`src/rtl/key_repeat_interpreter_if.sv`:
```
// Key event bus between a scan-code decoder and key_repeat_interpreter.
//
// Decoder side (master) drives one event per cycle on valid/makeBreak/outCode.
// Interpreter side (slave) returns one-cycle move/select pulses and the set of
// currently held keys.
//   valid        event strobe, qualifies makeBreak and outCode
//   makeBreak    1 = key pressed (make), 0 = key released (break)
//   outCode      8-bit scan code
//   moveXxxEn    one-cycle direction pulses (right/left/up/down)
//   selectEn     one-cycle select pulse
//   heldKeys     held state: [0] right, [1] left, [2] up, [3] down, [4] select
interface key_repeat_interpreter_if;

  logic       valid;
  logic       makeBreak;
  logic [7:0] outCode;
  logic       moveRightEn;
  logic       moveLeftEn;
  logic       moveUpEn;
  logic       moveDownEn;
  logic       selectEn;
  logic [4:0] heldKeys;

  modport master (
    output valid,
    output makeBreak,
    output outCode,
    input  moveRightEn,
    input  moveLeftEn,
    input  moveUpEn,
    input  moveDownEn,
    input  selectEn,
    input  heldKeys
  );

  modport slave (
    input  valid,
    input  makeBreak,
    input  outCode,
    output moveRightEn,
    output moveLeftEn,
    output moveUpEn,
    output moveDownEn,
    output selectEn,
    output heldKeys
  );

endinterface

```
`src/rtl/key_repeat_interpreter.sv`:
```
// Turns keyboard make/break events into one-cycle move/select pulses with
// optional hold-to-repeat on the four direction keys.
//
// A fresh press of a direction key pulses immediately, then (when REPEAT_EN
// is set) again after DELAY_CYCLES and every PERIOD_CYCLES while it stays the
// active direction. The newest direction press always takes over; releasing
// the active direction stops repeating without falling back to other keys.
// Select pulses once per press and never repeats.
//
// Ports:
//   clk      rising-edge clock
//   resetn   synchronous active-low reset
//   bus      key event bus (slave side): valid/makeBreak/outCode in,
//            move/select pulses and heldKeys out (all registered)
module key_repeat_interpreter #(
  parameter int unsigned REPEAT_EN     = 1,
  parameter int unsigned DELAY_CYCLES  = 25000000,
  parameter int unsigned PERIOD_CYCLES = 5000000,
  parameter int unsigned CNT_W         = 25
) (
  input logic                     clk,
  input logic                     resetn,
  key_repeat_interpreter_if.slave bus
);

  localparam logic [CNT_W-1:0] DelayLast  = CNT_W'(DELAY_CYCLES - 1);
  localparam logic [CNT_W-1:0] PeriodLast = CNT_W'(PERIOD_CYCLES - 1);
  localparam logic [2:0]       SelectIdx  = 3'd4;

  typedef enum logic [1:0] {
    StIdle,
    StDelay,
    StRepeat
  } state_e;

  state_e           stateQ, stateD;
  logic [CNT_W-1:0] timerQ, timerD;
  logic [1:0]       activeQ, activeD;
  logic [4:0]       heldQ, heldD;
  logic [3:0]       moveQ, moveD;
  logic             selectQ, selectD;

  // Scan code decode: index matches the heldKeys bit position.
  logic       keyHit;
  logic [2:0] keyIdx;

  always_comb begin
    keyHit = 1'b1;
    keyIdx = 3'd0;
    case (bus.outCode)
      8'h74:   keyIdx = 3'd0;
      8'h6B:   keyIdx = 3'd1;
      8'h75:   keyIdx = 3'd2;
      8'h72:   keyIdx = 3'd3;
      8'h5A:   keyIdx = SelectIdx;
      default: keyHit = 1'b0;
    endcase
  end

  logic       keyEvent;
  logic       isDir;
  logic [1:0] dirIdx;

  assign keyEvent = bus.valid && keyHit;
  assign isDir    = (keyIdx != SelectIdx);
  assign dirIdx   = keyIdx[1:0];

  logic expiry;
  logic takeover;

  always_comb begin
    stateD   = stateQ;
    timerD   = timerQ;
    activeD  = activeQ;
    heldD    = heldQ;
    moveD    = 4'b0000;
    selectD  = 1'b0;
    expiry   = 1'b0;
    takeover = 1'b0;

    // Free-running timer behaviour when no event intervenes.
    unique case (stateQ)
      StIdle: begin
        timerD = '0;
      end
      StDelay: begin
        if (timerQ == DelayLast) begin
          expiry = 1'b1;
          timerD = '0;
          stateD = StRepeat;
        end else begin
          timerD = timerQ + 1'b1;
        end
      end
      StRepeat: begin
        if (timerQ == PeriodLast) begin
          expiry = 1'b1;
          timerD = '0;
        end else begin
          timerD = timerQ + 1'b1;
        end
      end
      default: begin
        stateD = StIdle;
        timerD = '0;
      end
    endcase

    // Events that touch the FSM override the timer result above. Typematic
    // duplicates and breaks of non-active keys leave the timer running.
    if (keyEvent) begin
      if (bus.makeBreak) begin
        if (!heldQ[keyIdx]) begin
          heldD[keyIdx] = 1'b1;
          if (isDir) begin
            takeover       = 1'b1;
            activeD        = dirIdx;
            timerD         = '0;
            stateD         = (REPEAT_EN != 0) ? StDelay : StIdle;
            moveD[dirIdx]  = 1'b1;
          end else begin
            selectD = 1'b1;
          end
        end
      end else begin
        heldD[keyIdx] = 1'b0;
        if (isDir && (dirIdx == activeQ)) begin
          takeover = 1'b1;
          stateD   = StIdle;
          timerD   = '0;
        end
      end
    end

    // A select pulse wins over a coincident repeat pulse so the two never
    // overlap; the repeat schedule itself is unaffected.
    if (expiry && !takeover && !selectD) begin
      moveD[activeQ] = 1'b1;
    end
  end

  always_ff @(posedge clk) begin
    if (!resetn) begin
      stateQ  <= StIdle;
      timerQ  <= '0;
      activeQ <= 2'd0;
      heldQ   <= 5'b00000;
      moveQ   <= 4'b0000;
      selectQ <= 1'b0;
    end else begin
      stateQ  <= stateD;
      timerQ  <= timerD;
      activeQ <= activeD;
      heldQ   <= heldD;
      moveQ   <= moveD;
      selectQ <= selectD;
    end
  end

  assign bus.moveRightEn = moveQ[0];
  assign bus.moveLeftEn  = moveQ[1];
  assign bus.moveUpEn    = moveQ[2];
  assign bus.moveDownEn  = moveQ[3];
  assign bus.selectEn    = selectQ;
  assign bus.heldKeys    = heldQ;

endmodule

```
`src/flat_wrapper.sv`:
```
// flat-port wrapper written by rule: the top's interface ports become plain ports
module key_repeat_interpreter_flat 
#(
  parameter int unsigned REPEAT_EN     = 1,
  parameter int unsigned DELAY_CYCLES  = 25000000,
  parameter int unsigned PERIOD_CYCLES = 5000000,
  parameter int unsigned CNT_W         = 25
)
  (clk, resetn, bus_valid, bus_makeBreak, bus_outCode, bus_moveRightEn, bus_moveLeftEn, bus_moveUpEn, bus_moveDownEn, bus_selectEn, bus_heldKeys);
  key_repeat_interpreter_if bus_i ();
  input logic clk;
  input logic resetn;
  input wire logic [$bits(bus_i.valid)-1:0] bus_valid;
  input wire logic [$bits(bus_i.makeBreak)-1:0] bus_makeBreak;
  input wire logic [$bits(bus_i.outCode)-1:0] bus_outCode;
  output wire logic [$bits(bus_i.moveRightEn)-1:0] bus_moveRightEn;
  output wire logic [$bits(bus_i.moveLeftEn)-1:0] bus_moveLeftEn;
  output wire logic [$bits(bus_i.moveUpEn)-1:0] bus_moveUpEn;
  output wire logic [$bits(bus_i.moveDownEn)-1:0] bus_moveDownEn;
  output wire logic [$bits(bus_i.selectEn)-1:0] bus_selectEn;
  output wire logic [$bits(bus_i.heldKeys)-1:0] bus_heldKeys;
  assign bus_i.valid = bus_valid;
  assign bus_i.makeBreak = bus_makeBreak;
  assign bus_i.outCode = bus_outCode;
  assign bus_moveRightEn = bus_i.moveRightEn;
  assign bus_moveLeftEn = bus_i.moveLeftEn;
  assign bus_moveUpEn = bus_i.moveUpEn;
  assign bus_moveDownEn = bus_i.moveDownEn;
  assign bus_selectEn = bus_i.selectEn;
  assign bus_heldKeys = bus_i.heldKeys;
  key_repeat_interpreter #(.REPEAT_EN(REPEAT_EN), .DELAY_CYCLES(DELAY_CYCLES), .PERIOD_CYCLES(PERIOD_CYCLES), .CNT_W(CNT_W)) u_core (.clk(clk), .resetn(resetn), .bus(bus_i));
endmodule
```
`config.mk`:
```
export PLATFORM = asap7
export DESIGN_NAME = key_repeat_interpreter_flat
export DESIGN_NICKNAME = d
export VERILOG_FILES = /design/src/rtl/key_repeat_interpreter_if.sv /design/src/rtl/key_repeat_interpreter.sv /design/src/flat_wrapper.sv
export SDC_FILE = /design/constraint.sdc
export NUM_CORES = 1
export LEC_CHECK = 0
export ABC_AREA = 1
export BUFFER_PORTS_ARGS = -buffer_cell BUFx2_ASAP7_75t_R
export CORE_MARGIN = 1
export CORE_UTILIZATION = 37
export CORNER = TC
export DETAILED_ROUTE_END_ITERATION = 12
export PLACE_DENSITY = 0.63
export SYNTH_ARGS = -nofsm -noshare
export SYNTH_HDL_FRONTEND = slang
export SYNTH_SLANG_ARGS = --single-unit
```
`constraint.sdc`:
```
# times in ps, capacitances in fF
create_clock -name clk -period 380 [get_ports clk]
set_input_delay 76 -clock clk [delete_from_list [all_inputs] [get_ports clk]]
set_output_delay 76 -clock clk [all_outputs]
set_load 3 [all_outputs]
```
; After elaboration in Yosys (flattened, before gate mapping)
; Cells that the tools add are included.
; W data, S select, Z words.
[word_totals]
reg_bits = 39
elab_cells = 88
[classes]
n_reduce_logical = 14
n_bitwise = 5
muxes = 44
addsub = 1
eq_ne = 12
order_cmp = 6
[ops]
columns = operator, count
row1 = $mux W25, 7
row2 = $pmux W25 S2, 1
row3 = $eq A8 B7 Y1 const B, 5
row4 = $add A25 B1 Y25 const B, 1
row5 = $eq A25 B23 Y1 const B, 1
row6 = $eq A25 B25 Y1 const B, 1
row7 = $mux W4, 5
row8 = $mux W1, 16
row9 = $mux W2, 6
row10 = $pmux W3 S4, 1
row11 = $mux W5, 2
row12 = $logic_and A1 B1 Y1, 7
row13 = $lt A2 B3 Y1 const B, 2
row14 = $and A5 B5 Y5, 1
row15 = $not A5 Y5, 1
row16 = $or A5 B5 Y5, 1
row17 = $reduce_or A5 Y1, 1
row18 = $demux W1 S2, 2
row19 = $ge A2 B1 Y1 const B, 2
row20 = $lt A3 B4 Y1 const B, 1
row21 = $or A4 B4 Y4, 1
row22 = $pmux W2 S2, 1
row23 = $reduce_and A4 Y1, 1
row24 = $bmux W1 S3, 1
row25 = 13 further kinds, 14

; Longest topological paths before layout
; Gate-level depths: netlist (run 1).
[depth]
word_depth = 12
depth_mapped = 12
ltp_nobuf = 11

; Worst setup path before layout (run 1)
; OpenSTA, ideal clock, no wires.
[synth_path]
path_kind = in2reg
startpoint = input port bus_outCode[7]
endpoint = register u_core.timerQ[12]
arrival_ps = 304.0
path_buffers = 1
setup_slack_ps = 55.3
path_stages = 12
cell_sequence = INVx2 NAND2x2 NOR2x1 NAND2x2 AND2x4 NOR2x1 OAI21x1 NOR2x2 NAND2x2 NAND3x2 BUFx12f NOR3x2
[synth_via]
elab_chain_len = 7
word_cells_on_any_way = 19
classes_between = 7 x eq/ne / 9 x mux / 3 x reduce/logical
[synth_rtl]
columns = element, line_no
row1 = start: declaration, flat_wrapper.sv:15  ; input wire logic [$bits(bus_i.outCode)-1:0] bus_outCode;
row2 = $eq A8 B7 Y1, key_repeat_interpreter.sv:50  ; case (bus.outCode)
row3 = $pmux W3 S4, key_repeat_interpreter.sv:50
row4 = $bmux W1 S3 (tied with other cells), key_repeat_interpreter.sv:113  ; if (!heldQ[keyIdx]) begin
row5 = $mux W1 (not written as such) (tied with other cells), key_repeat_interpreter.sv:113
row6 = "$mux W25, on equally long branches", "key_repeat_interpreter.sv:113, key_repeat_interpreter.sv:127"
row7 = $mux W25, key_repeat_interpreter.sv:112  ; if (bus.makeBreak) begin
row8 = $mux W25 (*), key_repeat_interpreter.sv:111  ; if (keyEvent) begin
row9 = end signal: assignment, key_repeat_interpreter.sv:152  ; timerQ <= timerD;
row10 = end: declaration, key_repeat_interpreter.sv:37  ; logic [CNT_W-1:0] timerQ, timerD;
; Every way passes the cells marked *; elsewhere a longest branch is shown, timed or not. The select of a mux whose other input is x is not followed.
; A chain may end at the register's enable or synchronous reset.

; Worst setup path after layout (run 1)
[layout_path]
startpoint = register u_core.timerQ[0]
endpoint = register u_core.timerQ[20]
[layout_via]
elab_chain_len = 7
word_cells_on_any_way = 11
classes_between = 1 x add/sub / 2 x eq/ne / 8 x mux
[layout_rtl]
columns = element, line_no
row1 = $add A25 B1 Y25 (tied with other cells), "key_repeat_interpreter.sv:92, key_repeat_interpreter.sv:100"
row2 = "$mux W25, on equally long branches", "key_repeat_interpreter.sv:96, key_repeat_interpreter.sv:87"
row3 = $pmux W25 S2 (*), key_repeat_interpreter.sv:82  ; unique case (stateQ)
row4 = $mux W25, key_repeat_interpreter.sv:115  ; if (isDir) begin
row5 = $mux W25, key_repeat_interpreter.sv:113
row6 = $mux W25, key_repeat_interpreter.sv:112
row7 = $mux W25 (*), key_repeat_interpreter.sv:111
; Every way passes the cells marked *; elsewhere a longest branch is shown, timed or not.

==> impl_results.md, run 1 <==
- Die area: about 150 µm²
- Leakage: 36.0 nW
- Setup ws final: between 40 and 50 ps
- Pin count of the biggest net entering global routing: 13
- Placed Cells incl. Taps: 384
- Clock transition at path regs: 34 ps
- VDD IR-drop max: 1.40 mV
- Slew HR: 0.802
- Post-synthesis sequential area ratio: 0.294
- Worst setup EP type: flip-flop
- Clk sink count: 39
- CP endpoint: u_core.timerQ[20]$_SDFF_PN0_
- CP max FO: 6
- DR DRC count: 0
- Pint: 151 µW
- Top-area cell type share of the netlist area: 0.294
- Final RePlAce weighted congestion: 0.505
- Port bufs: 21
- Count leader, synth: NOR2x1
- Synth Instances: 289
- Critical path required time: 422 ps
- R2R Setup Slk: 50 ps
- Worst Setup Start Kind: flip-flop
- Fmax: slightly above 3000 MHz
- Slew Limit Fails: 0
- Fraction of final layout cells sized beyond drive strength 1: 0.355
- Hold Vio Cnt, Final: 0
- Worst-margin pin slew: 63.3 ps
- Slowest stage delay, CP: 75 ps
- Clk pwr share: 0.323
- Hpwl dp: 425 µm
- RSZ-0062 raised after global routing: false
- Filler instances: 524
- Pwr Density: 4700 mW/mm²
- Post-synth net total: 301
- Via/cell ratio: about 5.6
- Final period utilization: 0.869
- Worst path depth: 10
- Core ar.: 101 µm²
- PostCTS Resize Cnt: 0
- Multi-input gate area: 24.5 µm²
- Worst skew pair latency: 54 ps
- Arr. time, crit path: 372 ps
- Top delay family on crit path: simple AND/OR/NAND/NOR gates
- Period minus WS final: 330 ps
- Netlist cell types: 33
- Net Sw Frac: 0.248
- DP Worst Slack: 17.8 ps
- CP max stage cell: DFFHQNx1
- Worst Setup SP: u_core.timerQ[0]$_SDFF_PN0_
- Area growth, synth to finish: 10.6%
- FF-to-FF path depth: 10
- Yosys reg bits: 39
- Number of global-route vias before repair: 2,256
- Area contributors post-synth: DFFHQNx1 29%, NOR2x1 9.5%, NOR2x2 8.3%
- Fin nets: 329
- Num CTS Buffers: 5
- Overflow after GRT: 0
- Clk_skew: 5.14 ps
- First-pass GRT wire length: 948 µm
- Critical path class: flip-flop to flip-flop
- CTS root buffer: BUFx2
- Drt pass-1 iters: 2
- Origin of the critical flop-to-flop path: u_core.timerQ[0]$_SDFF_PN0_
- Status: finished clean
- CTS tree: built
- # IOs: 22
- Die X: 12.2 µm
- Die height: 12.2 µm
- Top_reg_cell synth: DFFHQNx1
- WP buf/inv: 0
- Setup Buffers After CTS: 0
- Combinational power share: 0.076
- Cell taking the most area after synthesis: DFFHQNx1
- All-layer global routing usage: 0.0480
- Post-route antenna net violation count: 0
- # setup viols final: 0
- Max-cap violations: 0
- R2R Path End: u_core.timerQ[20]$_SDFF_PN0_
- Psw: 49.7 µW
- Number of hold buffers added after CTS: 0
- Synth Cell Area: 38.6 µm²
- Final WL: 519 µm
- Initial DRC count: 63
- Vias: approximately 2,200
- Final core utilization: 0.421
- Num rows: 37
- Ant. Diodes: 0
- Mapped Avg Cell Area: 0.134 µm²
- Hold Path Class: primary input to flip-flop
- Initial core utilization: 0.381
- Cell Count, Final, Fillers Out: 392
- Critical Path, Cell by Cell: NOR2x2 > AND3x2 > AND2x4 > NAND2x2 > NOR2x2 > NAND2x1 > NOR2x1 > NAND2x1 > XNOR2x2 > NOR2x1
- Ys Warns: 1
- Clock tree buffer depth: 2
- Wirelength per Cell: 1.32 µm
- Reg area: 11.4 µm²
- Post-synth top cells: 42 x NOR2x1, 39 x DFFHQNx1, 32 x INVx1, 26 x NAND2x1, 22 x NOR2x2
- CTS H-tree lvls: 2
- Fin Setup TNS: 0 ps
- Post-synth ARST share: 0
- Seq pwr share: 0.601
## sequential cells by signal (all words and copies together), names as in the netlist
register,flops
u_core.activeQ,2
u_core.bus.heldKeys,5
u_core.bus.selectEn,1
u_core.moveQ,4
u_core.stateQ,2
u_core.timerQ,25
## cell type report
type / count / share of cell area
timing repair buffer: 26 / 0.0488
multi-input combinational: 205 / 0.574
inverter: 40 / 0.0447
sequential: 39 / 0.266
clock buffer: 8 / 0.0157
tap: 74 / 0.0505
## power groups by stage
stage               clock network, mW  logic (mW)  registers (mW)
floorplan                           0      0.0106           0.126
global placement                    0      0.0154           0.126
detailed placement                  0      0.0154           0.126
CTS                            0.0663      0.0154           0.121
global route                   0.0698      0.0162           0.121
finish                         0.0647      0.0153           0.121
## kinds of logic (layout without fill, tap and decap cells)
kind of cell | count (synthesis) | in the layout | share of synthesized area
xor gates and xnor gates | 20 | 20 | 0.0838
AOI/OAI and AO/OA | 45 | 45 | 0.129
DFF | 39 | 39 | 0.294
buffers and inverters | 45 | 74 | 0.0706
and+or+nand+nor | 140 | 140 | 0.422
## cell usage in the layout (no fill, tap or decap), types with 5 or more instances in the layout
master    count
NAND2x2       9
INVx2         6
XOR2x2       11
OA21x2        5
INVx1        32
AO21x1        8
NOR3x2        5
AOI21x1      16
DFFHQNx1     39
NOR2x1       42
NAND2x1      26
BUFx2        27
OAI21x1      14
NAND3x1       8
XNOR2x2       7
NOR2x2       22
AND2x2        6
AND3x1        6
## how the worst min path moves through the flow
stage	startpoint	slack, ps	depth (start not counted)	endpoint
2_1_floorplan	u_core.timerQ[24]$_SDFF_PN0_	68	2	u_core.timerQ[24]$_SDFF_PN0_
3_5_place_dp	u_core.bus.heldKeys[3]$_SDFFE_PN0P_	67	3	u_core.bus.heldKeys[3]$_SDFFE_PN0P_
3_3_place_gp	u_core.bus.heldKeys[3]$_SDFFE_PN0P_	66	3	u_core.bus.heldKeys[3]$_SDFFE_PN0P_
5_1_grt	resetn	32	2	u_core.bus.selectEn$_SDFF_PN0_
4_1_cts	resetn	35	2	u_core.bus.selectEn$_SDFF_PN0_
6_report	resetn	35	2	u_core.bus.selectEn$_SDFF_PN0_
## stage by stage
stage	hold WS (ps)	power [mW]	cell area, µm²
after floorplan	68.1	0.137	38.6
after global placement	66.4	0.142	42.0
after detailed placement	67.2	0.142	42.0
after CTS	34.7	0.202	42.7
after global routing	32.0	0.206	42.7
final	35.4	0.201	42.7
## layer usage
layer | wire length, µm | up-vias | track usage
M2 | 230 | 1156 | 0.109
M6 | 0 | 0 | 0
M5 | 17 | 0 | 0.0158
M7 | 0 | - | 0
M3 | 248 | 46 | 0.0931
M4 | 22 | 21 | 0.0168
M1 | - | 953 | -
(Power assumes the default switching activity.)
==> run 2: changes to the inputs <==
--- a/config.mk
+++ b/config.mk
@@ -11,7 +11,9 @@
 export CORE_UTILIZATION = 37
 export CORNER = TC
 export DETAILED_ROUTE_END_ITERATION = 12
+export GPL_TIMING_DRIVEN = 0
 export PLACE_DENSITY = 0.63
+export SKIP_LAST_GASP = 1
 export SYNTH_ARGS = -nofsm -noshare
 export SYNTH_HDL_FRONTEND = slang
 export SYNTH_SLANG_ARGS = --single-unit
==> run 2 against run 1 <==
Against the previous run:
- die area unchanged
- register-to-register slack about the same
- via count about the same
- non-clock buffer count unchanged
- clock-buffer cell count unchanged
- largest cell class unchanged
==> impl_results.md, run 2 (synthesis results as in run 1) <==
- M4 WL post-DR: 28 µm (+27%)
- Largest Register: u_core.timerQ
- Pwr Density: 4740 mW/mm² (+1.0%)
- Fmax: 3040 MHz (+0.29%)
- Hold WS: 35.2 ps (-0.164 ps)
- Final WL: 534 µm (+2.9%)
- Drt pass-1 iters: 3 (+1)
- Area growth, synth to finish: 11.4%
- Max-cap violations: 0 (unchanged)
- Hold Vio Cnt, Final: 0 (unchanged)
- Period minus WS final: 329 ps (-0.940 ps)
- Leakage: 37.1 nW (+2.9%)
- Clock tree buffer depth: 2 (unchanged)
- Fin Setup TNS: 0 ps (unchanged)
- Number of hold buffers added after CTS: 0 (unchanged)
- PostCTS Resize Cnt: 0 (unchanged)
- Port bufs: 21 (unchanged)
- CP max stage cell: DFFHQNx1
- Most common cell after layout, fill and taps aside: NOR2x1
- # IOs: 22 (unchanged)
- Critical Path, Cell by Cell: NOR2x2 > AND3x2 > AND2x4 > NAND2x2 > NOR2x2 > NAND2x1 > NOR2x1 > NAND2x1 > XNOR2x2 > NOR2x1
- Num CTS Buffers: 5 (unchanged)
- Most frequent cells in the layout: 42 x NOR2x1, 39 x DFFHQNx1, 32 x INVx1
- DR DRC count: 0 (unchanged)
- Clk sink count: 39 (unchanged)
- Initial core utilization: 0.381 (unchanged)
- WL M2: 225 µm (-2.2%)
- Final period utilization: 0.867 (-0.00247)
- Critical path class: flip-flop to flip-flop
- Number of global-route vias before repair: 2,217 (-1.7%)
- Ant. Diodes: 0 (unchanged)
- Wirelength per Cell: 1.36 µm (+2.9%)
- Initial DRC count: 23 (-63%)
- All-layer global routing usage: 0.0475 (-0.000485)
- Arr. time, crit path: 370 ps (-2 ps)
- Setup Buffers After CTS: 0 (unchanged)
- Hpwl dp: 441 µm (+3.6%)
- Core ar.: 101 µm² (unchanged)
- Slew HR: 0.796 (-0.00609)
- Die X: 12.2 µm (unchanged)
- Critical path required time: 420 ps (about the same)
- Placed Cells incl. Taps: 384 (unchanged)
- DP Worst Slack: 10.9 ps (-6.89 ps)
- Overflow after GRT: 0 (unchanged)
- Slew Limit Fails: 0 (unchanged)
- First-pass GRT wire length: 938 µm (-1.1%)
- Pin count of the biggest net entering global routing: 12 (-1)
- Via/cell ratio: 5.55 (about the same)
- Worst Setup Start Kind: flip-flop
- Die area: 149 µm² (unchanged)
- Hold Path Class: primary input to flip-flop
- Vias: 2,174 (-0.092%)
- VDD IR-drop max: 1.41 mV (about the same)
- Cell Count, Final, Fillers Out: 392 (unchanged)
- Final RePlAce weighted congestion: 0.528 (+4.6%)
- Setup ws final: 50.6 ps (+0.940 ps)
- RSZ-0062 raised after global routing: false
- Status: finished clean
- Fraction of final layout cells sized beyond drive strength 1: 0.355 (unchanged)
- Worst skew pair latency: 54 ps (about the same)
- Clock transition at path regs: 35 ps (about the same)
- Worst-margin pin slew: 65.3 ps (+1.95 ps)
- CP max FO: 6 (unchanged)
- Overall power: 204 µW (+1.8%)
- Clk_skew: 6.14 ps (+1.00 ps)
- CTS root buffer: BUFx2
- Worst setup EP type: flip-flop
- CTS tree: built
- Fin nets: 329 (unchanged)
- Post-route antenna net violation count: 0 (unchanged)
- R2R Setup Slk: 51 ps (about the same)
- CTS H-tree lvls: 2 (unchanged)
- Slowest stage delay, CP: 75 ps (about the same)
- # setup viols final: 0 (unchanged)
- M3 Routed Length: 263 µm (+6.0%)
- Die height: 12.2 µm (unchanged)
- Num rows: 37 (unchanged)
- Max reg flops: 25 (unchanged)
## run 2: critical path, delay by kind of cell (launching register included)
kind	cells	cell delay, ps
DFF	1	75
xor gates and xnor gates	1	38
and+or+nand+nor	9	200
## run 2: where the power goes
| group | total [mW] | internal, mW | switching, mW |
|---|---|---|---|
| Combinational | 0.0153 | 0.00490 | 0.0104 |
| Sequential | 0.121 | 0.120 | 0.0000753 |
| Clock | 0.0682 | 0.0295 | 0.0387 |
## run 2: final cells by class
type | count | area [µm²]
Tap cell | 74 | 2.16
Multi-Input combinational cell | 205 | 24.5
Timing Repair Buffer | 21 | 1.53
Buffer | 5 | 0.816
Sequential cell | 39 | 11.4
Fill cell | 527 | 58.4
Inverter | 40 | 1.91
Clock buffer | 8 | 0.714
## run 2: worst paths after layout
path | cells past startpoint | startpoint | endpoint
worst max-delay path | 10 | u_core.timerQ[0]$_SDFF_PN0_ | u_core.timerQ[20]$_SDFF_PN0_
worst max register to register | 10 | u_core.timerQ[0]$_SDFF_PN0_ | u_core.timerQ[20]$_SDFF_PN0_
worst min register to register | 3 | u_core.bus.heldKeys[3]$_SDFFE_PN0P_ | u_core.bus.heldKeys[3]$_SDFFE_PN0P_
worst min-delay path | 2 | resetn | u_core.bus.selectEn$_SDFF_PN0_
## run 2: metrics by stage
| step | utilization | area, µm² |
|---|---|---|
| finish | 0.424 | 43.0 |
| detailed placement | 0.417 | 42.3 |
| global placement | 0.417 | 42.3 |
| floorplan | - | 38.6 |
| global route | 0.424 | 43.0 |
| CTS | 0.424 | 43.0 |
## run 2: per-layer routing
metal	vias up	track usage	share of wire
M7	-	0	0
M6	0	0	0
M5	0	0.0135	0.028
M4	17	0.0166	0.052
M3	54	0.0966	0.49
M2	1151	0.104	0.42
M1	952	-	-
==> run 3: changes to the inputs <==
--- a/config.mk
+++ b/config.mk
@@ -10,6 +10,7 @@
 export CORE_MARGIN = 1
 export CORE_UTILIZATION = 37
 export CORNER = TC
+export CTS_BUF_LIST = BUFx8_ASAP7_75t_R
 export DETAILED_ROUTE_END_ITERATION = 12
 export GPL_TIMING_DRIVEN = 0
 export PLACE_DENSITY = 0.63
==> run 3 against run 2 <==
Against the previous run:
- first-iteration DRC count increased by 8.7%
- final cell count unchanged
- hold slack improved by 12 ps
- flip-flop and latch count unchanged
- critical path type unchanged
==> impl_results.md, run 3 (synthesis results as in run 1) <==
- Post-route antenna net violation count: 0 (unchanged)
- Num CTS Buffers: 5 (unchanged)
- Most common cell after layout, fill and taps aside: NOR2x1
- Initial core utilization: 0.381 (unchanged)
- Final period utilization: 0.851 (-0.0160)
- Worst skew pair latency: 48 ps (-6 ps)
- PostCTS Resize Cnt: 0 (unchanged)
- Period minus WS final: 323 ps (-6.09 ps)
- Number of global-route vias before repair: 2,216 (-0.045%)
- Pwr Density: 5190 mW/mm² (+9.3%)
- CP max stage cell: DFFHQNx1
- M3 Routed Length: 264 µm (+0.38%)
- Fraction of final layout cells sized beyond drive strength 1: 0.349 (-0.00629)
- Critical path required time: 415 ps (-5 ps)
- Worst Setup Start Kind: flip-flop
- Ant. Diodes: 0 (unchanged)
- Max reg flops: 25 (unchanged)
- Final RePlAce weighted congestion: 0.528 (unchanged)
- Top delay family on crit path: simple AND/OR/NAND/NOR gates
- DP Worst Slack: 10.9 ps (unchanged)
- Clk sink count: 39 (unchanged)
- # setup viols final: 0 (unchanged)
- RSZ-0062 raised after global routing: false
- Die height: 12.2 µm (unchanged)
- All-layer global routing usage: 0.0478 (+0.000329)
- Num rows: 37 (unchanged)
- # IOs: 22 (unchanged)
- Hold WS: 46.9 ps (+11.7 ps)
- Pin count of the biggest net entering global routing: 12 (unchanged)
- Final WL: 535 µm (+0.19%)
- Slew HR: 0.796 (about the same)
- Wirelength per Cell: 1.36 µm (+0.19%)
- Worst setup EP type: flip-flop
- WP buf/inv: 0 (unchanged)
- Number of hold buffers added after CTS: 0 (unchanged)
- Vias: 2,162 (-0.55%)
- Die X: 12.2 µm (unchanged)
- Setup ws final: 56.7 ps (+6.09 ps)
- Dpl cell area: 42.3 µm² (unchanged)
- Most frequent cells in the layout: 42 x NOR2x1, 39 x DFFHQNx1, 34 x INVx1
- Slowest stage delay, CP: 70 ps (-6 ps)
- CTS H-tree lvls: 2 (unchanged)
- Worst-margin pin slew: 65.1 ps (-0.117 ps)
- Arr. time, crit path: 359 ps (-11 ps)
- Via/cell ratio: 5.52 (-0.55%)
- Status: finished clean
- Hpwl dp: 441 µm (unchanged)
- Slew Limit Fails: 0 (unchanged)
- Drt pass-1 iters: 3 (unchanged)
- Critical path class: flip-flop to flip-flop
- WL M2: 225 µm (unchanged)
- CTS root buffer: BUFx8
- Clk_skew: 2.57 ps (-3.57 ps)
- Fin Setup TNS: 0 ps (unchanged)
- Fmax: 3090 MHz (+1.9%)
- Port bufs: 21 (unchanged)
- DR DRC count: 0 (unchanged)
- CP max FO: 6 (unchanged)
- Fin nets: 329 (unchanged)
- Overflow after GRT: 0 (unchanged)
- Filler instances: 530 (+0.57%)
- M4 WL post-DR: 28 µm (unchanged)
- CTS tree: built
- VDD IR-drop max: 2.13 mV (+52%)
- Clock transition at path regs: 16 ps (-20 ps)
- Hold Path Class: primary input to flip-flop
- Clock tree buffer depth: 2 (unchanged)
- Core ar.: 101 µm² (unchanged)
- First-pass GRT wire length: 939 µm (+0.11%)
- Max-cap violations: 0 (unchanged)
- Critical Path, Cell by Cell: NOR2x2 > AND3x2 > AND2x4 > NAND2x2 > NOR2x2 > NAND2x1 > NOR2x1 > NAND2x1 > XNOR2x2 > NOR2x1
- Overall power: 225 µW (+10%)
- Area growth, synth to finish: 12.2%
- Leakage: 37.6 nW (+1.4%)
- Largest Register: u_core.timerQ
- Die area: 149 µm² (unchanged)
- Setup Buffers After CTS: 0 (unchanged)
- Initial DRC count: 25 (+8.7%)
- Final non-filler cell area: 43.3 µm² (+0.71%)
- Hold Vio Cnt, Final: 0 (unchanged)
==> run 3: cell types whose count changed in the layout (fill, tap and decap cells not counted), sizes merged <==
| cell | before | now |
|---|---|---|
| BUF | 34 | 31 |
| INV | 40 | 43 |
==> run 3: worst paths after layout <==
path / startpoint / end / slack [ps] / depth (start not counted)
min reg2reg: u_core.bus.heldKeys[3]$_SDFFE_PN0P_ / u_core.bus.heldKeys[3]$_SDFFE_PN0P_ / 68 / 3
max: u_core.timerQ[0]$_SDFF_PN0_ / u_core.timerQ[20]$_SDFF_PN0_ / 57 / 10
min: resetn / u_core.bus.selectEn$_SDFF_PN0_ / 47 / 2
max reg2reg: u_core.timerQ[0]$_SDFF_PN0_ / u_core.timerQ[20]$_SDFF_PN0_ / 57 / 10
==> run 3: cell type report <==
cell class              count  area (µm²)  area share
multi-input cells         205        24.5       0.566
well taps                  74        2.16      0.0498
clock inverters             3       0.146     0.00336
clock buffers               5       0.875      0.0202
plain buffers               5       0.816      0.0188
flip-flops and latches     39        11.4       0.262
repair buffers             21        1.53      0.0353
inverters                  40        1.91      0.0441
==> run 3: layer usage <==
metal / up-vias / share of wire / GRT usage
M3: 52 / 0.49 / 0.0972
M5: 0 / 0.032 / 0.0152
M2: 1139 / 0.42 / 0.104
M6: 0 / 0 / 0
M4: 19 / 0.052 / 0.0166
M7: - / 0 / 0
M1: 952 / - / -
==> run 3: power by group <==
| part | internal [mW] | switching [mW] | total, mW |
|---|---|---|---|
| Clock | 0.0464 | 0.0409 | 0.0873 |
| Sequential | 0.122 | 0.0000757 | 0.122 |
| Combinational | 0.00490 | 0.0104 | 0.0153 |
==> run 3: per-stage QoR <==
step	instances	util
after floorplan	289	-
after global placement	384	0.417
after detailed placement	384	0.417
after CTS	392	0.427
after global routing	392	0.427
final	392	0.427
